**src/rtl/sr_cmd_debounce_pkg.sv**
```systemverilog
// Shared definitions for the SR command debouncer: arbitration FSM encoding
// and the saturating conflict counter.
package sr_cmd_debounce_pkg;

    typedef enum logic [1:0] {
        ST_IDLE  = 2'd0,
        ST_PULSE = 2'd1,
        ST_GAP   = 2'd2
    } state_e;

    localparam int              CNT_W   = 8;
    localparam logic [CNT_W-1:0] CNT_MAX = 8'hFF;

    function automatic logic [CNT_W-1:0] sat_inc(input logic [CNT_W-1:0] v);
        return (v == CNT_MAX) ? v : v + 8'd1;
    endfunction

endpackage

```
**src/rtl/sr_debounce_ch.sv**
```systemverilog
// One request channel: two-flop synchroniser, debounce counter and a sticky
// pending bit raised on each debounced rising edge.
module sr_debounce_ch #(
    parameter int DB_CYCLES = 4
) (
    input  logic clk,
    input  logic rst,
    input  logic i_raw,
    input  logic i_clr_pend,
    output logic o_pending
);

    localparam int             CW       = $clog2(DB_CYCLES + 1);
    localparam logic [CW-1:0]  CNT_LAST = CW'(DB_CYCLES);

    logic          r_sync1;
    logic          r_sync2;
    logic          r_level;
    logic [CW-1:0] r_cnt;
    logic          r_pend;
    logic          w_flip;
    logic          w_rise;

    // The level flips once the counter has seen DB_CYCLES differing samples
    // and the input still disagrees on the next one.
    assign w_flip = (r_sync2 != r_level) && (r_cnt == CNT_LAST);
    assign w_rise = w_flip && r_sync2;

    // Synchroniser, debounce counter, debounced level and pending request.
    always_ff @(posedge clk or negedge rst) begin
        if (!rst) begin
            r_sync1 <= 1'b0;
            r_sync2 <= 1'b0;
            r_level <= 1'b0;
            r_cnt   <= '0;
            r_pend  <= 1'b0;
        end else begin
            r_sync1 <= i_raw;
            r_sync2 <= r_sync1;
            if (w_flip) begin
                r_level <= r_sync2;
                r_cnt   <= '0;
            end else if (r_sync2 != r_level) begin
                r_cnt   <= r_cnt + CW'(1);
            end else begin
                r_cnt   <= '0;
            end
            // A fresh rising edge outranks a clear issued in the same cycle.
            if (w_rise) begin
                r_pend <= 1'b1;
            end else if (i_clr_pend) begin
                r_pend <= 1'b0;
            end else begin
                r_pend <= r_pend;
            end
        end
    end

    assign o_pending = r_pend;

endmodule

```
**src/rtl/sr_cmd_debounce.sv**
```systemverilog
// Drives the s/r inputs of an SR flip-flop from two bouncy buttons: mutually
// exclusive one-cycle pulses with forced idle spacing, state mirror and conflict count.
module sr_cmd_debounce
    import sr_cmd_debounce_pkg::*;
#(
    parameter int DB_CYCLES  = 4,
    parameter int GAP_CYCLES = 2,
    parameter int SET_WINS   = 0
) (
    input  logic             clk,
    input  logic             rst,
    input  logic             set_in,
    input  logic             clr_in,
    output logic             s,
    output logic             r,
    output logic             q_mirror,
    output logic             busy,
    output logic [CNT_W-1:0] conflict_cnt
);

    localparam int            GW       = (GAP_CYCLES > 1) ? $clog2(GAP_CYCLES) : 1;
    localparam logic [GW-1:0] GAP_LAST = GW'((GAP_CYCLES > 0) ? GAP_CYCLES - 1 : 0);

    state_e           r_state, w_state_nxt;
    logic             r_s, r_r, w_s_nxt, w_r_nxt;
    logic             r_q, r_busy;
    logic [CNT_W-1:0] r_cnt, w_cnt_nxt;
    logic [GW-1:0]    r_gap_cnt, w_gap_nxt;
    logic             w_set_pend, w_clr_pend;
    logic             w_take_set, w_take_clr;
    logic             w_serve;

    sr_debounce_ch #(.DB_CYCLES(DB_CYCLES)) u_set_ch (
        .clk        (clk),
        .rst        (rst),
        .i_raw      (set_in),
        .i_clr_pend (w_take_set),
        .o_pending  (w_set_pend)
    );

    sr_debounce_ch #(.DB_CYCLES(DB_CYCLES)) u_clr_ch (
        .clk        (clk),
        .rst        (rst),
        .i_raw      (clr_in),
        .i_clr_pend (w_take_clr),
        .o_pending  (w_clr_pend)
    );

    // Next-state logic; the last GAP cycle arbitrates exactly like IDLE so that
    // pulses are spaced by precisely GAP_CYCLES idle cycles.
    always_comb begin
        w_state_nxt = r_state;
        w_s_nxt     = 1'b0;
        w_r_nxt     = 1'b0;
        w_take_set  = 1'b0;
        w_take_clr  = 1'b0;
        w_cnt_nxt   = r_cnt;
        w_gap_nxt   = r_gap_cnt;
        w_serve     = 1'b0;
        case (r_state)
            ST_IDLE: w_serve = 1'b1;
            ST_PULSE: begin
                if (GAP_CYCLES > 0) begin
                    w_state_nxt = ST_GAP;
                    w_gap_nxt   = '0;
                end else begin
                    w_serve     = 1'b1;
                end
            end
            ST_GAP: begin
                if (r_gap_cnt == GAP_LAST) begin
                    w_serve   = 1'b1;
                end else begin
                    w_gap_nxt = r_gap_cnt + GW'(1);
                end
            end
            default: w_state_nxt = ST_IDLE;
        endcase
        if (w_serve) begin
            w_state_nxt = ST_PULSE;
            if (w_set_pend && w_clr_pend) begin
                w_take_set = 1'b1;
                w_take_clr = 1'b1;
                w_cnt_nxt  = sat_inc(r_cnt);
                if (SET_WINS != 0) begin
                    w_s_nxt = 1'b1;
                end else begin
                    w_r_nxt = 1'b1;
                end
            end else if (w_set_pend) begin
                w_take_set = 1'b1;
                w_s_nxt    = 1'b1;
            end else if (w_clr_pend) begin
                w_take_clr = 1'b1;
                w_r_nxt    = 1'b1;
            end else begin
                w_state_nxt = ST_IDLE;
            end
        end else begin
            w_take_set = 1'b0;
        end
    end

    // State, registered outputs, mirror and conflict counter.
    always_ff @(posedge clk or negedge rst) begin
        if (!rst) begin
            r_state   <= ST_IDLE;
            r_s       <= 1'b0;
            r_r       <= 1'b0;
            r_q       <= 1'b0;
            r_busy    <= 1'b0;
            r_cnt     <= '0;
            r_gap_cnt <= '0;
        end else begin
            r_state   <= w_state_nxt;
            r_s       <= w_s_nxt;
            r_r       <= w_r_nxt;
            r_busy    <= (w_state_nxt != ST_IDLE);
            r_cnt     <= w_cnt_nxt;
            r_gap_cnt <= w_gap_nxt;
            if (r_state == ST_PULSE && r_s) begin
                r_q <= 1'b1;
            end else if (r_state == ST_PULSE && r_r) begin
                r_q <= 1'b0;
            end else begin
                r_q <= r_q;
            end
        end
    end

    assign s            = r_s;
    assign r            = r_r;
    assign q_mirror     = r_q;
    assign busy         = r_busy;
    assign conflict_cnt = r_cnt;

endmodule
```
**config.mk**
```make
export PLATFORM = ihp-sg13g2
export DESIGN_NAME = sr_cmd_debounce
export DESIGN_NICKNAME = d
export VERILOG_FILES = /design/src/rtl/sr_cmd_debounce_pkg.sv /design/src/rtl/sr_debounce_ch.sv /design/src/rtl/sr_cmd_debounce.sv
export SDC_FILE = /design/constraint.sdc
export NUM_CORES = 1
export LEC_CHECK = 0
export BUFFER_PORTS_ARGS = -buffer_cell sg13g2_buf_2
export CAP_MARGIN = 20
export CORE_MARGIN = 22
export CORE_UTILIZATION = 55
export CTS_CLUSTER_DIAMETER = 120
export CTS_CLUSTER_SIZE = 6
export DETAILED_ROUTE_END_ITERATION = 8
export GPL_TIMING_DRIVEN = 0
export PLACE_DENSITY = 0.79
export SLEW_MARGIN = 5
export SYNTH_ARGS = -nofsm -noshare
export SYNTH_HDL_FRONTEND = slang
export SYNTH_SLANG_ARGS = --single-unit
```
**constraint.sdc**
```tcl
create_clock -name clk -period 1.2 [get_ports clk]
set_input_delay 0.12 -clock clk [delete_from_list [all_inputs] [get_ports clk]]
set_output_delay 0.12 -clock clk [all_outputs]
set_load 0.005 [all_outputs]
```
==> results of run 1 <==
[worst max path at each step]
| stage | cells after the start | slack [ps] | end |
|---|---|---|---|
| 2_1_floorplan | 4 | 240 | conflict_cnt[6]$_DFFE_PN0P_ |
| 3_3_place_gp | 4 | 140 | conflict_cnt[6]$_DFFE_PN0P_ |
| 3_5_place_dp | 4 | 100 | conflict_cnt[6]$_DFFE_PN0P_ |
| 4_1_cts | 4 | 80 | conflict_cnt[6]$_DFFE_PN0P_ |
| 5_1_grt | 4 | 3 | conflict_cnt[6]$_DFFE_PN0P_ |
| 6_report | 4 | 80 | conflict_cnt[6]$_DFFE_PN0P_ |
[metrics by stage]
step	util (%)	total power [W]	setup WS, ps	hold WS [ps]
after global routing	66.15	0.002275	2.507	202.4
after global placement	61.35	0.001808	144.0	183.8
after detailed placement	62.31	0.001834	95.77	186.8
after CTS	65.77	0.002200	79.11	200.1
after floorplan	-	0.001755	236.1	152.2
final	66.15	0.002187	82.07	198.3
[timing repair]
action,in CTS,in global routing
hold buffers,2,0
endpoints found under the setup margin,0,1
resized for setup,0,0
endpoints found under the hold margin,2,0
setup buffers,0,2
[power by group through the flow]
stage	Clock [W]	Sequential, W	Combinational [W]
finish	0.000372	0.00159	0.000230
global route	0.000417	0.00160	0.000262
CTS	0.000379	0.00159	0.000235
detailed placement	0	0.00160	0.000230
global placement	0	0.00159	0.000213
floorplan	0	0.00159	0.000166
[area by class of cell]
cell class | count | area [µm²] | share of cell area, %
sequential | 29 | 1421 | 56.90
buffer | 1 | 7.258 | 0.2907
clock inverter | 3 | 16.33 | 0.6541
timing repair buffer | 24 | 219.5 | 8.794
clock buffer | 9 | 81.65 | 3.270
multi-input combinational | 63 | 685.8 | 27.47
inverter | 12 | 65.32 | 2.616
[metal layers]
metal	track usage, %	vias up
Metal5	0	-
Metal4	0	0
Metal3	6.103	10
Metal2	11.61	370
Metal1	-	444
[synthesized netlist by cell type, types with 2 or more instances]
| cell type | n | share of area (%) |
|---|---|---|
| nor2_1 | 6 | 2.0 |
| nand2_1 | 8 | 2.7 |
| dfrbpq_1 | 29 | 65 |
| xnor2_1 | 6 | 4.0 |
| nor2b_1 | 5 | 2.1 |
| nand4_1 | 5 | 2.5 |
| a21oi_1 | 5 | 2.1 |
| nand3_1 | 3 | 1.2 |
| mux2_1 | 6 | 5.0 |
| inv_1 | 12 | 3.0 |
| a22oi_1 | 3 | 1.5 |
| o21ai_1 | 2 | 0.83 |
| or2_1 | 2 | 0.83 |
| nor3_1 | 6 | 2.5 |
[layout by cell type, fill, tap and decap left out, drive strengths merged]
| master | netlist | final |
|---|---|---|
| nor2b | 5 | 5 |
| xor2 | 1 | 1 |
| nand3b | 1 | 1 |
| nor3 | 6 | 6 |
| o21ai | 2 | 2 |
| inv | 12 | 15 |
| dlygate4sd3 | 0 | 2 |
| a22oi | 3 | 3 |
| nand3 | 3 | 3 |
| or2 | 3 | 3 |
| nor2 | 6 | 6 |
| nor4 | 1 | 1 |
| nand4 | 5 | 5 |
| a21oi | 5 | 5 |
| mux2 | 7 | 7 |
| dfrbpq | 29 | 29 |
| a21o | 1 | 1 |
| nand2 | 8 | 8 |
| xnor2 | 6 | 6 |
| buf | 1 | 32 |
[flip-flops by register name, indices dropped and copies added, names as in the netlist, 2 cells and up]
| name | cells |
|---|---|
| conflict_cnt | 8 |
| u_set_ch.r_cnt | 3 |
| r_state | 2 |
| u_clr_ch.r_cnt | 3 |
[logic make-up after synthesis]
group                     after synthesis  share of synthesized area, %
AOI/OAI and AO/OA                      11                         4.991
xor gates and xnor gates                7                         4.663
buffers and inverters                  13                         3.331
DFF                                    29                         65.20
muxes                                   7                         5.912
and+or+nand+nor                        38                         15.90
==> run metrics, run 1 <==
status=finished clean; FF+latch count, synth=29; Hold Path Cell Cnt=0; initial antenna violation count=0; Worst path slowest cell=dfrbpq_1; CTS H-tree depth=3; max-fanout violation count=0; number of diodes=0; Hold/Removal Path Class=flop to flop; die height=106.9 µm; Mapped Area=0.002179 mm²; R2R Path End=conflict_cnt[6]$_DFFE_PN0P_; Post-Syn Instances=105; Worst setup EP type=flop; Critical Path Start Type=flop; largest net degree at the start of global routing=9; Syn Nets=109; All-Layer GR Usage=4.238%; Setup violations, final=0; Initial DRT Pass Iterations=4; clock share of power=17.0%; fin. max-slew vios=0; Final Hold Viols=0; worst-skew pair later-pin latency=around 230 ps; post-route antenna net violation count=0; r2r setup slk=80 ps; initial core utilization=slightly below 60%; clk slew on worst S/H paths=roughly 50 ps; post-synth cell types=21; Post-DP Area=around 0.0024 mm²; Nets=roughly 140; CTS tree=done; Max Clk Rate=just under 900 MHz; yosys warns=1; RSZ-0062 raised after global routing=no; Buf+Inv Stages, Crit Path=0; vias post-DR=slightly above 800; dpl hpwl=2285 µm; Final Cell Area=0.002497 mm²; Seq/Total Area, Yosys=between 60% and 70%; Synth Flop Type=dfrbpq_1; combinational share of power=between 10% and 20%; final cell count without fillers=between 100 and 150; slew margin rel.=between 80 and 90%; share of cells above drive strength 1=between 10% and 20%; number of I/O pins=16; Period minus WS final=~1100 ps; core area=roughly 0.0038 mm²; Worst Skew=approximately 5.4 ps; CTS root buffer=buf_2; Net Switching=around 0.0004 W; Layout area overhead=14.57%; Metal4 routed WL=roughly 56 µm; Hold Startpoint=u_set_ch.r_sync1$_DFF_PN0_; Clock Sinks=29; drt total wl=slightly above 3000 µm; Die Wd=106.9 µm; Routed Metal3 length=~1300 µm; switching share of power=a little under a fifth; die area=0.01144 mm²; WS Path Type=flop to flop; reg2reg start=conflict_cnt[0]$_DFFE_PN0P_; critical path required time=around 1300 ps; CP startpoint=conflict_cnt[0]$_DFFE_PN0P_; Int Pwr=roughly 0.0018 W; worst r2r path cells=4; Clock Path Buffers=2; vias in the first global route=roughly 810; Top Layer Used=Metal4; worst slew pin tran=between 200 and 300 ps; Initial DRC Count=35; Data arrival, critical path=1230 ps; CTS buffer count=9; Leakage=between 90 and 100 nW; Setup TNS Final=0 ps; Filler cells=181; final period utilization=93.16%; Tap Cells=0; num rows=16; WL per Instance=between 20 and 25 µm; GR Overflow Total=0; first-pass GRT wire length=4910 µm; power density over the cells=between 800 and 900 mW/mm²; routability cong.=0.4840; critical path, cell by cell=nand4_1, nor4_2, nand3_1, mux2_1; Port Buffers=15; CP peak stage delay=roughly 240 ps; Flop pwr share=roughly 73%; Inst Count DP=roughly 130; CP delay by family, top=simple AND/OR/NAND/NOR gates; Via density=just under 6; DR DRC count=0; Metal2 wire length=roughly 1700 µm; Max Cap Viol=0; CP Max Fanout=6; Mean Syn Cell Area=approximately 21 µm²; Hold EP=u_set_ch.r_sync2$_DFF_PN0_; worst vdd ir=~5.0 mV
No activity file was read; power rests on OpenSTA's default activity.
==> run 2: changes to the inputs <==
--- a/config.mk
+++ b/config.mk
@@ -17,4 +17,5 @@
 export SLEW_MARGIN = 5
 export SYNTH_ARGS = -nofsm -noshare
 export SYNTH_HDL_FRONTEND = slang
+export SYNTH_HIERARCHICAL = 1
 export SYNTH_SLANG_ARGS = --single-unit
==> run 2 against run 1 <==
Total power increased by 20%. Design area increased by 2.0%. Non-clock buffer count decreased by 1. Sequential share of layout area decreased by 1.1 points. Flip-flop and latch count unchanged. Largest cell class unchanged. Largest power group unchanged. Highest routed layer unchanged.
==> run metrics, run 2 <==
CP Max Fanout=6 (unchanged); initial antenna violation count=0 (unchanged); final cell count without fillers=142 (+0.71%); yosys warns=5 (+4); post-synth cell types=23 (+9.5%); number of I/O pins=16 (unchanged); Die Wd=107.7 µm (+0.68%); final hold slack=187.2 ps (-11.02 ps); vias in the first global route=754 (-6.6%); die height=107.7 µm (+0.68%); Layout area overhead=14.24%; most instantiated cells after synthesis=dfrbpq_1, nor2_1, nor2b_1; RSZ-0062 raised after global routing=no; Via density=5.648 (-3.4%); Initial DRC Count=50 (+43%); Worst setup EP type=flop; initial core utilization=58.19% (+0.45 points); WS Path Type=flop to flop; Top Layer Used=Metal4; GR Overflow Total=0 (unchanged); cell taking the most area after synthesis=dfrbpq_1; max-fanout violation count=0 (unchanged); Max Cap Viol=0 (unchanged); Seq/Total Area, Yosys=63.71% (-1.5 points); count leader, synth=dfrbpq_1; number of diodes=0 (unchanged); Tap Cells=0 (unchanged); Clock Path Buffers=2 (unchanged); final period utilization=92.56% (-0.60 points); post-route antenna net violation count=0 (unchanged); Mapped Area=0.002230 mm² (+2.3%); Metal2 wire length=1767 µm (+3.8%); Syn Nets=110 (+0.92%); Worst Skew=8.135 ps (+2.754 ps); Setup violations, final=0 (unchanged); fin. max-slew vios=0 (unchanged); drt total wl=3065 µm (-1.3%); power density over the cells=1030 mW/mm² (+18%); die area=0.01159 mm² (+1.4%); Leakage=91.60 nW (+0.60%); CTS root buffer=buf_2; worst slew pin tran=214.8 ps (-36.47 ps); Port Buffers=15 (unchanged); Final Hold Viols=0 (unchanged); slew margin rel.=91.43% (+1.5 points); Nets=145 (+0.69%); dpl hpwl=2285 µm (about the same); Routed Metal3 length=1245 µm (-7.6%); CTS buffer count=9 (unchanged); Setup TNS Final=0 ps (unchanged); total power=0.002623 W (+20%); Synth Flop Type=dfrbpq_1; core area=0.003832 mm² (+1.5%); Data arrival, critical path=1220 ps (about the same); CTS tree=done; Largest register FFs=8 (unchanged); top-area cell type share of the netlist area=63.71% (-1.5 points); first-pass GRT wire length=4723 µm (-3.8%); share of cells above drive strength 1=23.94% (+4.8 points); Hold/Removal Path Class=flop to flop; Max Clk Rate=900.3 MHz (+0.65%); vias post-DR=802 (-2.7%); Metal4 routed WL=52 µm (-7.1%); Period minus WS final=1111 ps (-7.168 ps); DR DRC count=0 (unchanged); Initial DRT Pass Iterations=4 (unchanged); most common cell after layout, fill and taps aside=dfrbpq_1; routability cong.=0.4735 (-2.2%); status=finished clean; Post-DP Area=0.002395 mm² (+1.9%); critical path required time=1310 ps (about the same); FF+latch count, synth=29 (unchanged); synth top area cells=dfrbpq_1, xnor2_1, mux2_1; num rows=16 (unchanged); Final Cell Area=0.002547 mm² (+2.0%); worst-skew pair later-pin latency=230 ps (about the same); Clock Sinks=29 (unchanged); Post-Syn Instances=106 (+0.95%); Mean Syn Cell Area=21.04 µm² (+1.4%); All-Layer GR Usage=4.026% (-0.21 points); CTS H-tree depth=3 (unchanged); worst vdd ir=3.129 mV (-37%); largest net degree at the start of global routing=9 (unchanged); clk slew on worst S/H paths=60 ps (about the same); Inst Count DP=125 (unchanged); Critical Path Start Type=flop; most frequent cells in the layout=dfrbpq_1, buf_2, inv_1, nor2_1, nor2b_1; WL per Instance=21.58 µm (-2.0%)
-- run 2: changes by cell type after synthesis, moves of 3 or more --
cell,previous run,this run
nor2b_1,5,8
nor3_2,0,3
inv_1,12,5
nor3_1,6,2
nand2b_1,0,4
-- run 2: stage by stage --
step	util, %	worst slack [ps]
finish	66.48	89.24
global route	66.48	4.385
CTS	65.91	56.98
detailed placement	62.50	64.96
global placement	61.74	135.1
floorplan	-	212.2
-- run 2: final cells by class --
type | count | area [µm²]
clock buffers | 9 | 81.65
clock inverters | 3 | 16.33
fillers | 198 | 1285
inverters | 7 | 41.73
multi-input cells | 70 | 767.5
flip-flops and latches | 29 | 1421
repair buffers | 24 | 219.5
-- run 2: cells by family (layout without fill, tap and decap cells) --
kind of cell / after synthesis / in the layout / synth area share, %
buffers and inverters: 7 / 43 / 1.871
AND/OR/NAND/NOR: 42 / 42 / 17.90
XOR/XNOR: 6 / 6 / 3.906
AO/OA/AOI/OAI: 16 / 16 / 7.566
flip-flops: 29 / 29 / 63.71
multiplexers: 6 / 6 / 5.045
-- run 2: worst max-delay path, cell delays in order, from the launching register on --
cell,delay [ps]
dfrbpq_1,240
nand4_1,180
nor4_2,230
and3_1,190
mux2_1,160
-- run 2: power by group --
| part | switching (W) | internal [W] | total (W) |
|---|---|---|---|
| Clock | 0.000212 | 0.000154 | 0.000366 |
| Combinational | 0.000198 | 0.000237 | 0.000435 |
| Sequential | 0.000155 | 0.00167 | 0.00182 |
| Total | 0.000565 | 0.00206 | 0.00262 |
-- run 2: path summary, 6_finish.rpt --
kind                                                  start                          end  slack [ps]  cells after the start
worst max-delay path            conflict_cnt[0]$_DFFE_PN0P_  conflict_cnt[6]$_DFFE_PN0P_          90                      4
worst min-delay path             u_clr_ch/r_sync1$_DFF_PN0_   u_clr_ch/r_sync2$_DFF_PN0_         190                      0
worst max register to register  conflict_cnt[0]$_DFFE_PN0P_  conflict_cnt[6]$_DFFE_PN0P_          90                      4
worst min register to register   u_clr_ch/r_sync1$_DFF_PN0_   u_clr_ch/r_sync2$_DFF_PN0_         190                      0
max in group asynchronous                               rst   u_set_ch/r_sync1$_DFF_PN0_         600                      3
min in group asynchronous                               rst  conflict_cnt[3]$_DFFE_PN0P_         300                      2
-- run 2: routing by layer --
layer,vias to the layer above,track usage [%]
Metal4,0,0
Metal3,13,6.052
Metal2,342,10.66
Metal1,447,-
Metal5,-,0
-- run 2: what timing repair did --
item	4_1_cts	5_1_grt
setup endpoints to repair	0	1
resized for setup	0	0
hold buffers	2	0
hold endpoints to repair	2	0
setup buffers	0	3
==> run 3: changes to the inputs <==
--- a/config.mk
+++ b/config.mk
@@ -8,12 +8,12 @@
 export BUFFER_PORTS_ARGS = -buffer_cell sg13g2_buf_2
 export CAP_MARGIN = 20
 export CORE_MARGIN = 22
-export CORE_UTILIZATION = 55
+export CORE_UTILIZATION = 50
 export CTS_CLUSTER_DIAMETER = 120
 export CTS_CLUSTER_SIZE = 6
 export DETAILED_ROUTE_END_ITERATION = 8
 export GPL_TIMING_DRIVEN = 0
-export PLACE_DENSITY = 0.79
+export PLACE_DENSITY = 0.76
 export SLEW_MARGIN = 5
 export SYNTH_ARGS = -nofsm -noshare
 export SYNTH_HDL_FRONTEND = slang
==> constraint.sdc (replaced) <==
create_clock -name clk -period 1 [get_ports clk]
set_input_delay 0.1 -clock clk [delete_from_list [all_inputs] [get_ports clk]]
set_output_delay 0.1 -clock clk [all_outputs]
set_load 0.005 [all_outputs]
==> run 3 against run 2 <==
Hold slack improved by 10 ps. Critical path depth unchanged. Design area increased by 2.1%. Clock skew decreased by 2.6 ps. Highest routed layer unchanged.
==> run metrics, run 3 (same netlist as run 2, synthesis figures left out) <==
status=finished clean; Initial DRT Pass Iterations=3 (-1); DR DRC count=0 (unchanged); die area=0.01227 mm² (+5.9%); worst-skew pair later-pin latency=230 ps (about the same); dpl hpwl=2165 µm (-5.3%); Die Wd=110.8 µm (+2.9%); Net Switching=0.0006977 W (+23%); Int Pwr=0.002499 W (+21%); Worst Skew=5.578 ps (-2.557 ps); Max Cap Viol=0 (unchanged); Nets=150 (+3.4%); post-route antenna net violation count=0 (unchanged); WL per Instance=21.35 µm (-1.1%); drt total wl=3139 µm (+2.4%); Setup violations, final=0 (unchanged); switching share of power=21.83% (+0.28 points); most frequent cells in the layout=buf_2, dfrbpq_1, buf_1; share of cells above drive strength 1=27.89% (+3.9 points); CTS tree=done; Hold/Removal Path Class=flop to flop; initial core utilization=52.39% (-5.8 points); num rows=17 (+1); vias in the first global route=879 (+17%); CP Max Fanout=2 (-4); Clock Path Buffers=2 (unchanged); Worst path slowest cell=dfrbpq_2; worst vdd ir=6.565 mV (+110%); final period utilization=97.73% (+5.2 points); CP peak stage delay=190 ps (-50 ps); first-pass GRT wire length=5090 µm (+7.8%); GR Overflow Total=0 (unchanged); most common cell after layout, fill and taps aside=buf_2; worst slew pin tran=223.0 ps (+8.276 ps); Initial DRC Count=57 (+14%); clk slew on worst S/H paths=50 ps (about the same); Critical Path Start Type=flop; Leakage=118.4 nW (+29%); Post-DP Area=0.002402 mm² (+0.30%); Clock Sinks=29 (unchanged); final cell count without fillers=147 (+3.5%); number of diodes=0 (unchanged); Worst setup EP type=flop; CTS root buffer=buf_2; Period minus WS final=977.3 ps (-133.4 ps); critical path required time=1120 ps (-190 ps); RSZ-0062 raised after global routing=yes; Via density=5.694 (+0.81%); die height=110.8 µm (+2.9%); core area=0.004257 mm² (+11%); combinational share of power=17.8% (+1.2 points); clock share of power=14.1% (about the same); WS Path Type=flop to flop; vias post-DR=837 (+4.4%); Data arrival, critical path=1090 ps (-130 ps); CTS buffer count=9 (unchanged); Inst Count DP=126 (+0.80%); Tap Cells=0 (unchanged); slew margin rel.=91.10% (-0.33 points); fin. max-slew vios=0 (unchanged); initial antenna violation count=0 (unchanged); Max Clk Rate=1023 MHz (+14%); critical path, cell by cell=nand4_1, nor4_2, and3_1, mux2_1; Final Cell Area=0.002600 mm² (+2.1%); CTS H-tree depth=3 (unchanged); All-Layer GR Usage=3.930% (-0.096 points); power density over the cells=1229 mW/mm² (+19%); number of I/O pins=16 (unchanged); Largest register FFs=8 (unchanged); Final Hold Viols=0 (unchanged); max-fanout violation count=0 (unchanged); Port Buffers=15 (unchanged); Layout area overhead=16.60%; Flop pwr share=68.1% (-1.4 points); largest net degree at the start of global routing=9 (unchanged); routability cong.=0.4988 (+5.3%)
-- run 3: changes by cell type in the layout (fill, tap and decap cells not counted), sizes merged --
cell and change:
buf +5
-- run 3: worst paths after layout --
kind / slack [ps] / to / cells after the start / start
min reg2reg: 200 / u_set_ch/r_sync2$_DFF_PN0_ / 0 / u_set_ch/r_sync1$_DFF_PN0_
max: 20 / conflict_cnt[6]$_DFFE_PN0P_ / 4 / conflict_cnt[2]$_DFFE_PN0P_
min in group asynchronous: 360 / u_clr_ch/r_sync2$_DFF_PN0_ / 3 / rst
min: 200 / u_set_ch/r_sync2$_DFF_PN0_ / 0 / u_set_ch/r_sync1$_DFF_PN0_
max reg2reg: 20 / conflict_cnt[6]$_DFFE_PN0P_ / 4 / conflict_cnt[2]$_DFFE_PN0P_
max in group asynchronous: 560 / q_mirror$_DFFE_PN0P_ / 3 / rst
-- run 3: critical path: cells and delay by family, from the launching register on --
| family | cells | cell delay (ps) |
|---|---|---|
| multiplexers | 1 | 170 |
| AND/OR/NAND/NOR | 3 | 490 |
| flip-flops | 1 | 190 |
-- run 3: layout make-up --
cell class                      instances  area (µm²)
Inverter                                7       41.73
Clock buffer                            9       81.65
Fill cell                             212        1657
Timing Repair Buffer                   29       257.6
Multi-Input combinational cell         70       772.9
Clock inverter                          3       16.33
Sequential cell                        29        1430
-- run 3: through the flow --
stage                     total power (W)  setup TNS [ps]  util, %  worst slack (ps)  hold WS, ps
after floorplan                  0.002534               0        -             12.23        132.2
after global placement           0.002685          -92.09    55.58            -73.52        183.9
after detailed placement         0.002725          -133.0    56.44            -99.25        184.2
after CTS                        0.003201          -60.42    60.53            -34.80        197.7
after global routing             0.003361          -55.82    61.08            -30.03        203.6
final                            0.003197               0    61.08             22.66        197.5
-- run 3: power by group through the flow --
stage | Sequential [W] | Combinational [W] | Clock, W
6_report | 0.00218 | 0.000568 | 0.000451
3_5_place_dp | 0.00221 | 0.000520 | 0
3_3_place_gp | 0.00219 | 0.000500 | 0
2_1_floorplan | 0.00217 | 0.000365 | 0
5_1_grt | 0.00220 | 0.000646 | 0.000515
4_1_cts | 0.00217 | 0.000561 | 0.000466
-- run 3: timing repair --
action                                  4_1_cts  5_1_grt
pin swaps                                     3        3
endpoints found under the hold margin         2        0
gates resized for setup                       4        3
hold buffers                                  2        0
endpoints found under the setup margin        2        5
setup buffers                                 5        2
-- run 3: layer usage --
metal / part of all wire, % / wire length, µm / track usage [%] / up-vias
Metal5: 0 / 0 / 0 / -
Metal4: 0.41 / 13 / 0 / 0
Metal3: 41 / 1294 / 5.875 / 4
Metal2: 58 / 1831 / 10.44 / 373
Metal1: - / - / - / 460
